## src/rtl/uart_tx_scheduler.sv

```systemverilog
// uart_tx_scheduler: shares the single-byte uart transmitter between the CPU
// store path (buffered in a small FIFO) and a debug req/ack requester, and
// paces writes so a new byte is only issued once the previous character has
// had CHAR_CYCLES clocks to shift out.
// Build option: define UART_SCHED_DEBUG_PORT_EN to arbitrate the debug port;
// without it the CPU FIFO is the only source and dbg_ack stays low.
//
// state | meaning
// IDLE  | look for a candidate byte, grant and latch it into uart_data
// ISSUE | one-cycle uart_we pulse, load the character timer
// WAIT  | count the character time down to zero, then back to IDLE
module uart_tx_scheduler #(
  parameter int FIFO_DEPTH  = 16,
  parameter int CHAR_CYCLES = 8700
) (
  input  logic                        clk,
  input  logic                        rst,
  input  logic                        cpu_we,
  input  logic [7:0]                  cpu_data,
  output logic                        cpu_full,
  input  logic                        dbg_req,
  input  logic [7:0]                  dbg_data,
  output logic                        dbg_ack,
  output logic                        uart_we,
  output logic [7:0]                  uart_data,
  output logic [$clog2(FIFO_DEPTH):0] fifo_count,
  output logic                        overflow
);

  localparam int PTR_W = $clog2(FIFO_DEPTH);
  localparam int CNT_W = PTR_W + 1;
  localparam int TMR_W = $clog2(CHAR_CYCLES);
  localparam logic [CNT_W-1:0] FULL_CNT   = CNT_W'(FIFO_DEPTH);
  localparam logic [TMR_W-1:0] TMR_RELOAD = TMR_W'(CHAR_CYCLES - 1);

  typedef enum logic [1:0] {
    S_IDLE  = 2'd0,
    S_ISSUE = 2'd1,
    S_WAIT  = 2'd2
  } state_t;

  state_t             state_q, state_d;
  logic [7:0]         mem [FIFO_DEPTH];
  logic [PTR_W-1:0]   wr_ptr, rd_ptr;
  logic [CNT_W-1:0]   count;
  logic [TMR_W-1:0]   timer_q;
  logic               fifo_full, fifo_nonempty;
  logic               push_ok, push_drop;
  logic               grant_cpu, grant_dbg;

  assign fifo_full     = (count == FULL_CNT);
  assign fifo_nonempty = (count != '0);
  assign push_ok       = cpu_we && !fifo_full;
  assign push_drop     = cpu_we && fifo_full;
  assign cpu_full      = fifo_full;
  assign fifo_count    = count;

  // FIFO storage; contents are don't-care after reset, only pointers matter
  always_ff @(posedge clk) begin
    if (push_ok) mem[wr_ptr] <= cpu_data;
  end

  // FIFO pointers and occupancy; a pop is the CPU grant in IDLE
  always_ff @(posedge clk or negedge rst) begin
    if (!rst) begin
      wr_ptr <= '0;
      rd_ptr <= '0;
      count  <= '0;
    end else begin
      if (push_ok)   wr_ptr <= wr_ptr + 1'b1;
      if (grant_cpu) rd_ptr <= rd_ptr + 1'b1;
      case ({push_ok, grant_cpu})
        2'b10:   count <= count + 1'b1;
        2'b01:   count <= count - 1'b1;
        default: count <= count;
      endcase
    end
  end

  // sticky flag for any store dropped because the FIFO was full
  always_ff @(posedge clk or negedge rst) begin
    if (!rst)           overflow <= 1'b0;
    else if (push_drop) overflow <= 1'b1;
  end

  // state register
  always_ff @(posedge clk or negedge rst) begin
    if (!rst) state_q <= S_IDLE;
    else      state_q <= state_d;
  end

  // next-state logic
  always_comb begin
    state_d = state_q;
    case (state_q)
      S_IDLE:  if (grant_cpu || grant_dbg) state_d = S_ISSUE;
      S_ISSUE: state_d = S_WAIT;
      S_WAIT:  if (timer_q == '0) state_d = S_IDLE;
      default: state_d = S_IDLE;
    endcase
  end

`ifdef UART_SCHED_DEBUG_PORT_EN
  logic last_grant_dbg;

  // grant selection and write strobe; on a tie the source not served last wins
  always_comb begin
    grant_cpu = 1'b0;
    grant_dbg = 1'b0;
    if (state_q == S_IDLE) begin
      if (fifo_nonempty && (!dbg_req || last_grant_dbg)) grant_cpu = 1'b1;
      else if (dbg_req)                                  grant_dbg = 1'b1;
    end
    uart_we = (state_q == S_ISSUE);
  end

  // round-robin memory; starts at DBG so the CPU wins the first tie
  always_ff @(posedge clk or negedge rst) begin
    if (!rst)           last_grant_dbg <= 1'b1;
    else if (grant_cpu) last_grant_dbg <= 1'b0;
    else if (grant_dbg) last_grant_dbg <= 1'b1;
  end

  // ack is combinational from the grant; masked so it reads 0 while in reset
  assign dbg_ack = grant_dbg & rst;
`else
  logic unused_dbg;

  // CPU FIFO is the only source
  always_comb begin
    grant_cpu = (state_q == S_IDLE) && fifo_nonempty;
    grant_dbg = 1'b0;
    uart_we   = (state_q == S_ISSUE);
  end

  assign dbg_ack    = 1'b0;
  assign unused_dbg = ^{dbg_req, dbg_data};
`endif

  // character timer: loaded while issuing, counts down in WAIT, stops at 0
  always_ff @(posedge clk or negedge rst) begin
    if (!rst)                                    timer_q <= '0;
    else if (state_q == S_ISSUE)                 timer_q <= TMR_RELOAD;
    else if (state_q == S_WAIT && timer_q != '0) timer_q <= timer_q - 1'b1;
  end

  // output byte latched at grant and held until the next grant
  always_ff @(posedge clk or negedge rst) begin
    if (!rst)           uart_data <= 8'h00;
    else if (grant_cpu) uart_data <= mem[rd_ptr];
    else if (grant_dbg) uart_data <= dbg_data;
  end

endmodule

```

## config.mk

```make
export PLATFORM = asap7
export DESIGN_NAME = uart_tx_scheduler
export DESIGN_NICKNAME = d
export VERILOG_FILES = /design/src/rtl/uart_tx_scheduler.sv
export SDC_FILE = /design/constraint.sdc
export NUM_CORES = 1
export LEC_CHECK = 0
export ABC_AREA = 1
export BUFFER_PORTS_ARGS = -buffer_cell BUFx2_ASAP7_75t_R
export CORE_MARGIN = 1
export CORE_UTILIZATION = 34
export CORNER = BC
export DETAILED_ROUTE_END_ITERATION = 8
export MAX_ROUTING_LAYER = M5
export SKIP_LAST_GASP = 1
export SLEW_MARGIN = 10
export SYNTH_ARGS = -nofsm -noshare
export SYNTH_HDL_FRONTEND = slang
export SYNTH_SLANG_ARGS = --single-unit
```

## constraint.sdc

```tcl
# times in ps, capacitances in fF
create_clock -name clk -period 520 [get_ports clk]
set_clock_uncertainty 5 [all_clocks]
set_input_delay 52 -clock clk [delete_from_list [all_inputs] [get_ports clk]]
set_output_delay 52 -clock clk [all_outputs]
set_load 2 [all_outputs]
```

==> results.md, run 1 <==
* Status: completed
* Largest buffer count on any clock path at 2
* Tightest Hold Check Type: in2async
* FF/Latch Area at 51.73 µm²
* Placeable core region at 340.1 µm²
* List of most frequent post-synthesis cells: 130 x NAND2x1, 128 x DFFHQNx1, 123 x OA21x2
* Site row count at 68
* Fraction of final layout cells with drive strength greater than 1 at 25.99%
* Count of buffers inserted at the top-level ports at 26
* Count of nets left with antenna violations after detail routing at 0
* Peak per-stage delay on the critical path at 63 ps
* Slew margin rel. at 34.85%
* Maximum number of pins on one net before global-route repair at 39
* Gpl congestion at 0.5877
* Synth-to-layout area growth at 8.424%
* Top area cells in the synthesized netlist: DFFHQNx1 32%, DFFASRHQNx1 12%, OA21x2 11%, NAND2x1 9.7%, AO21x1 8.1%
* Cell with the most instances after synthesis: NAND2x1
* Critical Path, Cell by Cell: INVx3 > NOR2x1 > INVx2 > OA21x2 > OA21x2 > AOI21x1 > AO21x1 > OA21x2
* Arrival time at the worst endpoint at 398 ps
* GRT Util Overall at 8.652%
* Post-Synthesis Cell Area at 117.3 µm²
* Cell area after layout at 127.2 µm²
* Setup Buffers After CTS at 0
* Fmax at 2890 MHz
* Initial Util at 34.51%
* Most instantiated flip-flop cell in the synthesis netlist: DFFHQNx1
* Cell taking the most area after synthesis: DFFHQNx1
* Latest clock arrival within the worst-skew pair at 64 ps
* Endpoint kind of the worst setup timing path: flop
* CTS tree: done
* Die H at 20.58 µm
* Number of fill cells at 1,646
* Clock period minus worst slack at 346.0 ps
* Crit path max-delay family: buffers and inverters
* Setup tns final at 0 ps
* Critical path required time at 572 ps
* Mean post-synth cell area at 0.1352 µm²
* Final Max Slew Viols at 0
* Number of antenna repair diodes at 0
* Type of element launching the critical path: flop
* Final setup violation count at 0
* CP Buf/Inv Count at 2
* PD cells at 16,360 nW/µm²
* Via count at 7,359
* Number of search-and-repair iterations in the first detailed-routing pass at 6
* Portion of synthesized cell area occupied by the leading cell type at 31.81%
* Peak fanout along the critical path at 35
* I/O pin cnt at 37
* Placed cell area at 120.5 µm²
* Max_cap viols at 0
* Final standard cell count with taps included and fillers excluded at 1,048
* Count of mapped cells out of synthesis at 868
* Number of clock sinks seen by CTS at 166
* Placed Instances at 1,015
* Cell repeated most along the worst path: OA21x2
* Count of nets after finishing at 920
* Clock tree root buffer cell: BUFx4
* Wire length of the first global-routing pass at 3560 µm
* Number of CTS-inserted buffers at 17
* Final routed wire length divided by cell count at 2.173 µm
* Length of routed M4 wiring at 141 µm
* Highest ir drop seen on vdd at 3.409 mV
* H-tree lvl count at 4
* Post-synthesis sequential area ratio at 44.09%
* Path type of the worst setup path: reg2reg
* Via count of the first global-routing pass at 6,538
* Floorplan die area at 423.4 µm²
* Wire length the detailed router placed on M2 at 1049 µm
* Overflow after GRT at 0
* Clock Pin Slew Worst Setup and Hold Paths at 15 ps
* Footprint of the multi-input gates at 57.85 µm²
* Slowest cell on the critical path: NOR2x1
* Worst Tran Pin Value at 208.5 ps
* Post-Route Utilization at 37.41%
* Total wire length at 2277 µm
* Distinct cells, synth at 38
* Final Hold Viols at 0
* X dimension of the die at 20.58 µm
* Leakage component of the power at 75.58 nW
* Final worst path period share at 66.55%
* Routed length on M3 at 1062 µm
* Synth warnings at 1
* Average via count per standard cell at 7.022
* Fraction of registers with async set or reset after synthesis at 22.89%
* Remaining routing DRC violations at 0
* Count of routing violations after the opening detailed-route iteration at 159
* Unrepaired setup endpoints after global routing: false
* Post-DP HPWL at 1451 µm
* Flip-flop and latch count after synthesis at 166
-- through the flow --
stage | worst slack [ps] | power, mW | hold WS, ps
6_report | 174.0 | 2.081 | 8.582
5_1_grt | 162.2 | 2.146 | 6.933
4_1_cts | 175.3 | 2.088 | 7.767
3_5_place_dp | 180.7 | 1.660 | 36.92
3_3_place_gp | 181.6 | 1.658 | 36.96
2_1_floorplan | 286.9 | 1.605 | 30.10
-- power by group --
part           internal (mW)  leakage (nW)  switching, mW
Clock                  0.209          4.59          0.226
Combinational          0.375          47.9          0.295
Sequential             0.837          23.1          0.140
Total                   1.42          75.6          0.660
-- layout make-up --
cell class / instances / area share (%)
Clock buffer: 18 / 2.705
Clock inverter: 14 / 2.533
Inverter: 73 / 2.556
Multi-Input combinational cell: 574 / 45.47
Sequential cell: 166 / 40.66
Tap cell: 136 / 3.117
Tie cell: 39 / 1.341
Timing Repair Buffer: 28 / 1.616
-- final timing paths --
kind / cells after the start / endpoint / slack (ps) / from
worst max register to register: 8 / uart_data[1]$_DFFE_PN0P_ / 174 / rd_ptr[0]$_DFFE_PN0P_
worst min-delay path: 1 / uart_data[4]$_DFFE_PN0P_ / 9 / rst
max in group asynchronous: 1 / wr_ptr[0]$_DFFE_PN0P_ / 472 / rst
worst max-delay path: 8 / uart_data[1]$_DFFE_PN0P_ / 174 / rd_ptr[0]$_DFFE_PN0P_
min in group clk: 3 / overflow$_DFFE_PN0P_ / 11 / cpu_we
worst min register to register: 1 / timer_q[10]$_DFFE_PN0P_ / 36 / timer_q[10]$_DFFE_PN0P_
-- layout by cell type (no fill, tap or decap), types with 2 or more instances in the layout --
cell,count
NAND2x1,130
DFFHQNx1,128
OA21x2,123
AO21x1,109
NOR2x1,73
INVx1,70
AOI21x1,38
DFFASRHQNx1,38
TIEHIx1,38
BUFx2,28
AND3x1,16
BUFx10,16
XOR2x2,14
OAI21x1,12
NAND2x2,12
AO221x1,9
AND2x2,7
XNOR2x2,6
INVx3,3
OR4x1,3
OA211x2,3
NOR2x2,3
CKINVDCx6p67,3
CKINVDCx5p33,3
INVx2,2
AND2x4,2
AO32x1,2
OA221x2,2
NAND3x1,2
CKINVDCx8,2
INVx6,2
-- worst reg2reg max path: stages (launching register included) --
cell and delay (ps):
DFFASRHQNx1 62, INVx3 51, NOR2x1 65, INVx2 59, OA21x2 36, OA21x2 17
AOI21x1 8, AO21x1 21, OA21x2 17
-- repair_timing --
item                                    4_1_cts  5_1_grt
hold buffers                                  1        0
endpoints found under the setup margin        0        0
resized for setup                             0        0
endpoints found under the hold margin         1        0
-- layer usage --
layer	up-vias	track usage (%)	share of wire (%)
M5	0	1.148	1.0
M2	4176	17.33	46
M7	-	-	0
M1	2870	-	-
M6	0	-	0
M4	25	1.475	6.2
M3	288	12.46	47
-- flip-flops by register name (all words and copies together) (netlist names) --
signal      flops
rd_ptr          4
fifo_count      5
overflow        1
uart_data       8
wr_ptr          4
timer_q        14
state_q         2
mem           128
-- cells by family after synthesis --
family                     share of synthesized area [%]
AOI/OAI and AO/OA                                  26.34
and+or+nand+nor                                    20.05
DFF                                                44.09
buffers and inverters                              6.536
xor gates and xnor gates                           2.734
other                                            0.07455
adders and majority gates                         0.1740
Power figures use the tool's default switching activity.
==> run 2, diff against run 1 <==
--- a/config.mk
+++ b/config.mk
@@ -5,7 +5,7 @@
 export SDC_FILE = /design/constraint.sdc
 export NUM_CORES = 1
 export LEC_CHECK = 0
-export ABC_AREA = 1
+export ABC_AREA = 0
 export BUFFER_PORTS_ARGS = -buffer_cell BUFx2_ASAP7_75t_R
 export CORE_MARGIN = 1
 export CORE_UTILIZATION = 34
==> constraint.sdc (replaced) <==
# times in ps, capacitances in fF
create_clock -name clk -period 310 [get_ports clk]
set_clock_uncertainty 5 [all_clocks]
set_input_delay 31 -clock clk [delete_from_list [all_inputs] [get_ports clk]]
set_output_delay 31 -clock clk [all_outputs]
set_load 2 [all_outputs]
==> results.md, run 2 <==
* Overflow after GRT at 0 (unchanged)
* Initial Util at 34.44% (-0.062 points)
* Portion of total power attributed to combinational logic at 44.6% (+12 points)
* Worst Tran Pin Value at 152.9 ps (-55.58 ps)
* Status: finished, violations left
* Net switching power of the design at 1.671 mW (+150%)
* Setup tns final at 0 ps (unchanged)
* H-tree lvl count at 4 (unchanged)
* Path type of the worst setup path: reg2reg
* Fmax at 4017 MHz (+39%)
* Hold Slack at -1.498 ps (-10.08 ps)
* Number of antenna repair diodes at 0 (unchanged)
* Maximum number of pins on one net before global-route repair at 83 (+110%)
* CTS tree: done
* Reg with most FFs: mem
* Final routed wire length divided by cell count at 2.138 µm (-1.6%)
* Final Hold Viols at 3 (+3)
* Largest buffer count on any clock path at 2 (unchanged)
* Post-Synthesis Cell Area at 116.8 µm² (-0.47%)
* Min setup slack post-route at 61.07 ps (-112.9 ps)
* Post-DP HPWL at 1417 µm (-2.3%)
* Number of gates given a new drive strength after cts at 0 (unchanged)
* Highest ir drop seen on vdd at 11.05 mV (+220%)
* Number of clock sinks seen by CTS at 166 (unchanged)
* Endpoint kind of the worst setup timing path: flop
* Flip-flop and latch count after synthesis at 166 (unchanged)
* PD cells at 37,510 nW/µm² (+130%)
* Average via count per standard cell at 7.092 (+1.0%)
* Max_cap viols at 0 (unchanged)
* Number of search-and-repair iterations in the first detailed-routing pass at 3 (-3)
* Post-Place Worst Slack at 66.81 ps (-113.9 ps)
* Peak fanout along the critical path at 82 (+130%)
* FF/Latch Area at 51.73 µm² (unchanged)
* Flip-flop count of the largest register after layout at 128 (unchanged)
* Final Max Slew Viols at 0 (unchanged)
* I/O pin cnt at 37 (unchanged)
* Clock power share at 15.9% (-5.0 points)
* Placeable core region at 339.1 µm² (-0.29%)
* Number of fill cells at 1,628 (-1.1%)
* Most common library cell in the layout ignoring fill and taps: AO21x1
* Top area cells in the synthesized netlist: DFFHQNx1 32%, AO21x1 14%, DFFASRHQNx1 12%, NOR2x1 10%, AND2x2 4.1%
* Die H at 20.53 µm (-0.21%)
* Relative contribution of sequential cells to total power at 39.5% (-7.4 points)
* Wire length of the first global-routing pass at 3448 µm (-3.1%)
* Cell taking the most area after synthesis: DFFHQNx1
* Clock period minus worst slack at 248.9 ps (-97.11 ps)
* Clock Pin Slew Worst Setup and Hold Paths at 15 ps (about the same)
* Total wire length at 2245 µm (-1.4%)
* Cell area after layout at 126.6 µm² (-0.50%)
* Gpl congestion at 0.5867 (-0.17%)
* X dimension of the die at 20.53 µm (-0.21%)
* Number of CTS-inserted buffers at 17 (unchanged)
* Count of buffers inserted at the top-level ports at 26 (unchanged)
* Cell with the most instances after synthesis: AO21x1
* Slowest cell on the critical path: DFFASRHQNx1
* Final worst path period share at 80.30% (+14 points)
* List of most frequent post-synthesis cells: 186 x AO21x1, 135 x NOR2x1, 128 x DFFHQNx1
* Commonest cells after routing, fill and taps aside: 186 x AO21x1, 135 x NOR2x1, 128 x DFFHQNx1
* GRT Util Overall at 8.323% (-0.33 points)
* Post-synthesis sequential area ratio at 44.29% (+0.21 points)
* Remaining routing DRC violations at 0 (unchanged)
* Violations in the final reports: negative hold slack
* Via count at 7,447 (+1.2%)
* P_int at 3.078 mW (+120%)
* Count of nets left with antenna violations after detail routing at 0 (unchanged)
* Fraction of registers with async set or reset after synthesis at 22.89% (unchanged)
* Count of nets after finishing at 922 (+0.22%)
* Cell repeated most along the worst path: AO21x1
* Footprint of the multi-input gates at 56.96 µm² (-1.5%)
* Leakage component of the power at 70.15 nW (-7.2%)
* Clock tree root buffer cell: BUFx4
* Arrival time at the worst endpoint at 293 ps (-105 ps)
* Critical Path, Cell by Cell: BUFx6f > AND2x2 > AO21x1 > AOI22x1 > AND3x1 > AO21x1
* Share of total power consumed by net switching at 35.18% (+3.5 points)
* Portion of synthesized cell area occupied by the leading cell type at 31.96% (+0.15 points)
* Leading registers by flop count: mem: 128 flops, timer_q: 14 flops, uart_data: 8 flops
* Site row count at 68 (unchanged)
* Tightest Hold Check Type: in2async
* Placed cell area at 119.9 µm² (-0.51%)
* Synth warnings at 1 (unchanged)
* Mean post-synth cell area at 0.1350 µm² (-0.13%)
* Placed Instances at 1,007 (-0.79%)
* Post-Route Utilization at 37.33% (-0.080 points)
* Unrepaired setup endpoints after global routing: false
* Final setup violation count at 0 (unchanged)
* Latest clock arrival within the worst-skew pair at 64 ps (about the same)
* Fraction of final layout cells with drive strength greater than 1 at 21.55% (-4.4 points)
* Via count of the first global-routing pass at 6,495 (-0.66%)
* Final standard cell count with taps included and fillers excluded at 1,050 (+0.19%)
* Count of mapped cells out of synthesis at 865 (-0.35%)
* Peak per-stage delay on the critical path at 47 ps (-16 ps)
* Slew margin rel. at 52.22% (+17 points)
* Most instantiated flip-flop cell in the synthesis netlist: DFFHQNx1
* Count of routing violations after the opening detailed-route iteration at 195 (+23%)
* Synth-to-layout area growth at 8.390% (about the same)
* Floorplan die area at 421.6 µm² (-0.43%)
* Type of element launching the critical path: flop
* Critical path required time at 354 ps (-218 ps)
* Distinct cells, synth at 40 (+5.3%)
## run 2: path summary, 6_finish.rpt
path                                         start                       end  slack (ps)  depth (start not counted)
min reg2reg                timer_q[13]$_DFFE_PN0P_   timer_q[13]$_DFFE_PN0P_          40                          1
min                                            rst    timer_q[4]$_DFFE_PN0P_          -1                          2
max reg2reg                  rd_ptr[0]$_DFFE_PN0P_  uart_data[5]$_DFFE_PN0P_          61                          6
min in group clk                            cpu_we      overflow$_DFFE_PN0P_           5                          4
max in group asynchronous                      rst  uart_data[2]$_DFFE_PN0P_         267                          2
max                          rd_ptr[0]$_DFFE_PN0P_  uart_data[5]$_DFFE_PN0P_          61                          6
## run 2: power by group through the flow
stage                     Combinational, mW  Sequential, mW  Clock, mW
after global routing                   2.21            1.90      0.789
after global placement                 2.10            1.90          0
final                                  2.12            1.88      0.756
after floorplan                        1.95            1.84          0
after CTS                              2.12            1.88      0.765
after detailed placement               2.11            1.90          0
## run 2: metal layers
layer,global-route usage [%],up-vias,routed length (µm)
M1,-,2980,-
M2,16.01,4185,1014
M3,12.43,245,1085
M4,1.466,37,116
M5,1.253,0,29
M6,-,0,0
M7,-,-,0
## run 2: worst max-delay path: cells and delay by family (launching register included)
| family | cells | cell delay [ps] |
|---|---|---|
| flip-flops | 1 | 47 |
| buffers and inverters | 1 | 31 |
| AO/OA/AOI/OAI | 3 | 46 |
| AND/OR/NAND/NOR | 2 | 61 |
## run 2: cells by family after synthesis
family | after synthesis | share of synthesized area (%)
AOI/OAI and AO/OA | 270 | 23.12
xor gates and xnor gates | 13 | 1.785
adders and majority gates | 2 | 0.2871
buffers and inverters | 125 | 6.854
DFF | 166 | 44.29
other | 2 | 0.07491
and+or+nand+nor | 287 | 23.58
## run 2: through the flow
step                power [mW]  hold slack, ps
floorplan                3.794           9.097
global placement         4.003           40.05
detailed placement       4.010           40.08
CTS                      4.762           1.578
global route             4.904           2.072
finish                   4.748          -1.498
## run 2: repair_timing
action	4_1_cts	5_1_grt
hold endpoints to repair	138	0
setup buffers	0	0
hold buffers	11	0
## run 2: final cells by class
class	instances	share of cell area [%]
timing repair buffer	48	2.983
clock inverter	10	1.267
inverter	57	2.004
clock buffer	22	3.398
multi-input combinational	572	45.00
sequential	166	40.87
tie	39	1.348
tap	136	3.133
==> run 3, diff against run 2 <==
--- a/config.mk
+++ b/config.mk
@@ -5,7 +5,7 @@
 export SDC_FILE = /design/constraint.sdc
 export NUM_CORES = 1
 export LEC_CHECK = 0
-export ABC_AREA = 0
+export ABC_AREA = 1
 export BUFFER_PORTS_ARGS = -buffer_cell BUFx2_ASAP7_75t_R
 export CORE_MARGIN = 1
 export CORE_UTILIZATION = 34
==> constraint.sdc (replaced) <==
# times in ps, capacitances in fF
create_clock -name clk -period 230 [get_ports clk]
set_clock_uncertainty 5 [all_clocks]
set_input_delay 23 -clock clk [delete_from_list [all_inputs] [get_ports clk]]
set_output_delay 23 -clock clk [all_outputs]
set_load 2 [all_outputs]
==> results.md, run 3 (synthesis gave the netlist of run 1 again) <==
* Final setup violation count at 0 (unchanged)
* Violations in the final reports: negative hold slack
* Final routed wire length divided by cell count at 2.090 µm (-2.3%)
* Leakage component of the power at 83.27 nW (+19%)
* Via count at 7,586 (+1.9%)
* Max_cap viols at 0 (unchanged)
* I/O pin cnt at 37 (unchanged)
* Critical path required time at 274 ps (-80 ps)
* Routed length on M3 at 1053 µm (-2.9%)
* Commonest cells after routing, fill and taps aside: 129 x NAND2x1, 128 x DFFHQNx1, 123 x OA21x2
* Arrival time at the worst endpoint at 266 ps (-27 ps)
* Fmax at 4516 MHz (+12%)
* Floorplan die area at 423.4 µm² (+0.43%)
* Count of nets left with antenna violations after detail routing at 0 (unchanged)
* Gpl congestion at 0.6024 (+2.7%)
* Post-Route Utilization at 39.31% (+2.0 points)
* Leading registers by flop count: mem: 128 flops, timer_q: 14 flops, uart_data: 8 flops
* Cell area after layout at 133.7 µm² (+5.6%)
* Count of routing violations after the opening detailed-route iteration at 124 (-36%)
* Peak fanout along the critical path at 4 (-95%)
* Final Max Slew Viols at 0 (unchanged)
* Wire length the detailed router placed on M2 at 1096 µm (+8.1%)
* Path type of the worst setup path: reg2reg
* Min setup slack post-route at 8.576 ps (-52.49 ps)
* Largest buffer count on any clock path at 2 (unchanged)
* Number of clock sinks seen by CTS at 166 (unchanged)
* Number of search-and-repair iterations in the first detailed-routing pass at 3 (unchanged)
* Latest clock arrival within the worst-skew pair at 66 ps (+2 ps)
* Maximum number of pins on one net before global-route repair at 39 (-53%)
* Type of element launching the critical path: flop
* Most common library cell in the layout ignoring fill and taps: NAND2x1
* Flip-flop count of the largest register after layout at 128 (unchanged)
* H-tree lvl count at 4 (unchanged)
* Initial Util at 34.51% (+0.062 points)
* Status: finished, violations left
* Wire length of the first global-routing pass at 3605 µm (+4.6%)
* Placeable core region at 340.1 µm² (+0.29%)
* Average via count per standard cell at 6.791 (-4.2%)
* Total wire length at 2334 µm (+4.0%)
* Hold Slack at -4.905 ps (-3.407 ps)
* Number of CTS-inserted buffers at 17 (unchanged)
* Length of routed M4 wiring at 155 µm (+34%)
* Die H at 20.58 µm (+0.21%)
* Post-Place Worst Slack at 7.118 ps (-59.69 ps)
* Endpoint kind of the worst setup timing path: flop
* Clock Pin Slew Worst Setup and Hold Paths at 15 ps (about the same)
* Slowest cell on the critical path: DFFASRHQNx1
* Number of antenna repair diodes at 0 (unchanged)
* Synth-to-layout area growth at 13.93%
* Worst Tran Pin Value at 142.5 ps (-10.40 ps)
* Final Hold Viols at 2 (-1)
* Slew margin rel. at 55.47% (+3.2 points)
* Remaining routing DRC violations at 0 (unchanged)
* Count of buffers inserted at the top-level ports at 26 (unchanged)
* Via count of the first global-routing pass at 6,761 (+4.1%)
* Highest ir drop seen on vdd at 7.285 mV (-34%)
* Count of nets after finishing at 989 (+7.3%)
* Post-DP HPWL at 1506 µm (+6.3%)
* Final worst path period share at 96.27% (+16 points)
* Clock period minus worst slack at 221.4 ps (-27.51 ps)
* X dimension of the die at 20.58 µm (+0.21%)
* GRT Util Overall at 8.812% (+0.49 points)
* Tightest Hold Check Type: in2async
* Site row count at 68 (unchanged)
* Reg with most FFs: mem
* PD cells at 36,000 nW/µm² (-4.0%)
* Unrepaired setup endpoints after global routing: true
* CTS tree: done
* Placed cell area at 124.3 µm² (+3.7%)
* Clock tree root buffer cell: BUFx4
* Peak per-stage delay on the critical path at 50 ps (+2 ps)
* Fraction of final layout cells with drive strength greater than 1 at 31.40% (+9.8 points)
* Critical Path, Cell by Cell: NAND2x2 > NOR2x2 > NAND3x2 > NOR3x1 > NAND2x2 > NOR2x2 > INVx1 > NOR2x1 > AO21x1 > NAND2x1
* Overflow after GRT at 0 (unchanged)
run 3: cell count changes in the layout (fill, tap and decap cells not counted), moves of 26 or more:
cell     delta
BUFx3      +26
NAND2x1   +103
AND2x2     -48
AOI21x1    +32
AO21x1     -77
OA21x2    +118
NOR2x1     -62
run 3: metrics by stage:
step	TNS (ps)	hold WS, ps	total power, mW	instances
floorplan	0	1.097	3.628	905
global placement	0	35.17	3.788	1054
detailed placement	0	34.45	3.794	1054
CTS	0	0.4759	4.810	1112
global route	-1.817	0.01565	4.954	1117
finish	0	-4.905	4.812	1117
run 3: worst paths after layout:
| check | to | startpoint | depth (start not counted) | slack [ps] |
|---|---|---|---|---|
| max | timer_q[13]$_DFFE_PN0P_ | timer_q[0]$_DFFE_PN0P_ | 10 | 9 |
| max reg2reg | timer_q[13]$_DFFE_PN0P_ | timer_q[0]$_DFFE_PN0P_ | 10 | 9 |
| min in group clk | mem[15][1]$_DFFE_PP_ | cpu_data[1] | 4 | 1 |
| min | uart_data[4]$_DFFE_PN0P_ | rst | 3 | -5 |
| min reg2reg | uart_data[4]$_DFFE_PN0P_ | uart_data[4]$_DFFE_PN0P_ | 1 | 35 |
| max in group asynchronous | wr_ptr[2]$_DFFE_PN0P_ | rst | 3 | 183 |
run 3: repair_timing:
action                                  4_1_cts  5_1_grt
gates resized for setup                       0        3
hold buffers                                 26        1
setup buffers                                 0        4
endpoints found under the setup margin        0       10
hold endpoints to repair                    152        2
run 3: where the power goes:
part,leakage (nW),total [mW],switching [mW],internal [mW]
sequential,23.1,2.20,0.309,1.89
combinational,55.4,1.59,0.692,0.902
clock,4.84,1.02,0.533,0.485
run 3: routing by layer:
metal  vias up  GRT usage, %  share of wire (%)
M2        4272         17.39                 47
M6           0             -                  0
M4          33         1.703                6.6
M3         273         12.66                 45
M7           -             -                  0
M1        3008             -                  -
M5           0         1.310                1.2
run 3: final cells by class:
cell class                 count  area (µm²)
multi-input combinational    574       57.91
tie                           39       1.706
sequential                   166       51.73
inverter                      73       3.266
clock buffer                  18       3.485
clock inverter                14       3.383
tap                          136       3.966
fill                        1620       206.4
timing repair buffer          97       8.238
run 3: worst max-delay path: cells and delay by family, from the launching register on:
family,cells,cell delay (ps)
buffers and inverters,1,9
and+or+nand+nor,8,120
DFF,1,50
AOI/OAI and AO/OA,1,19
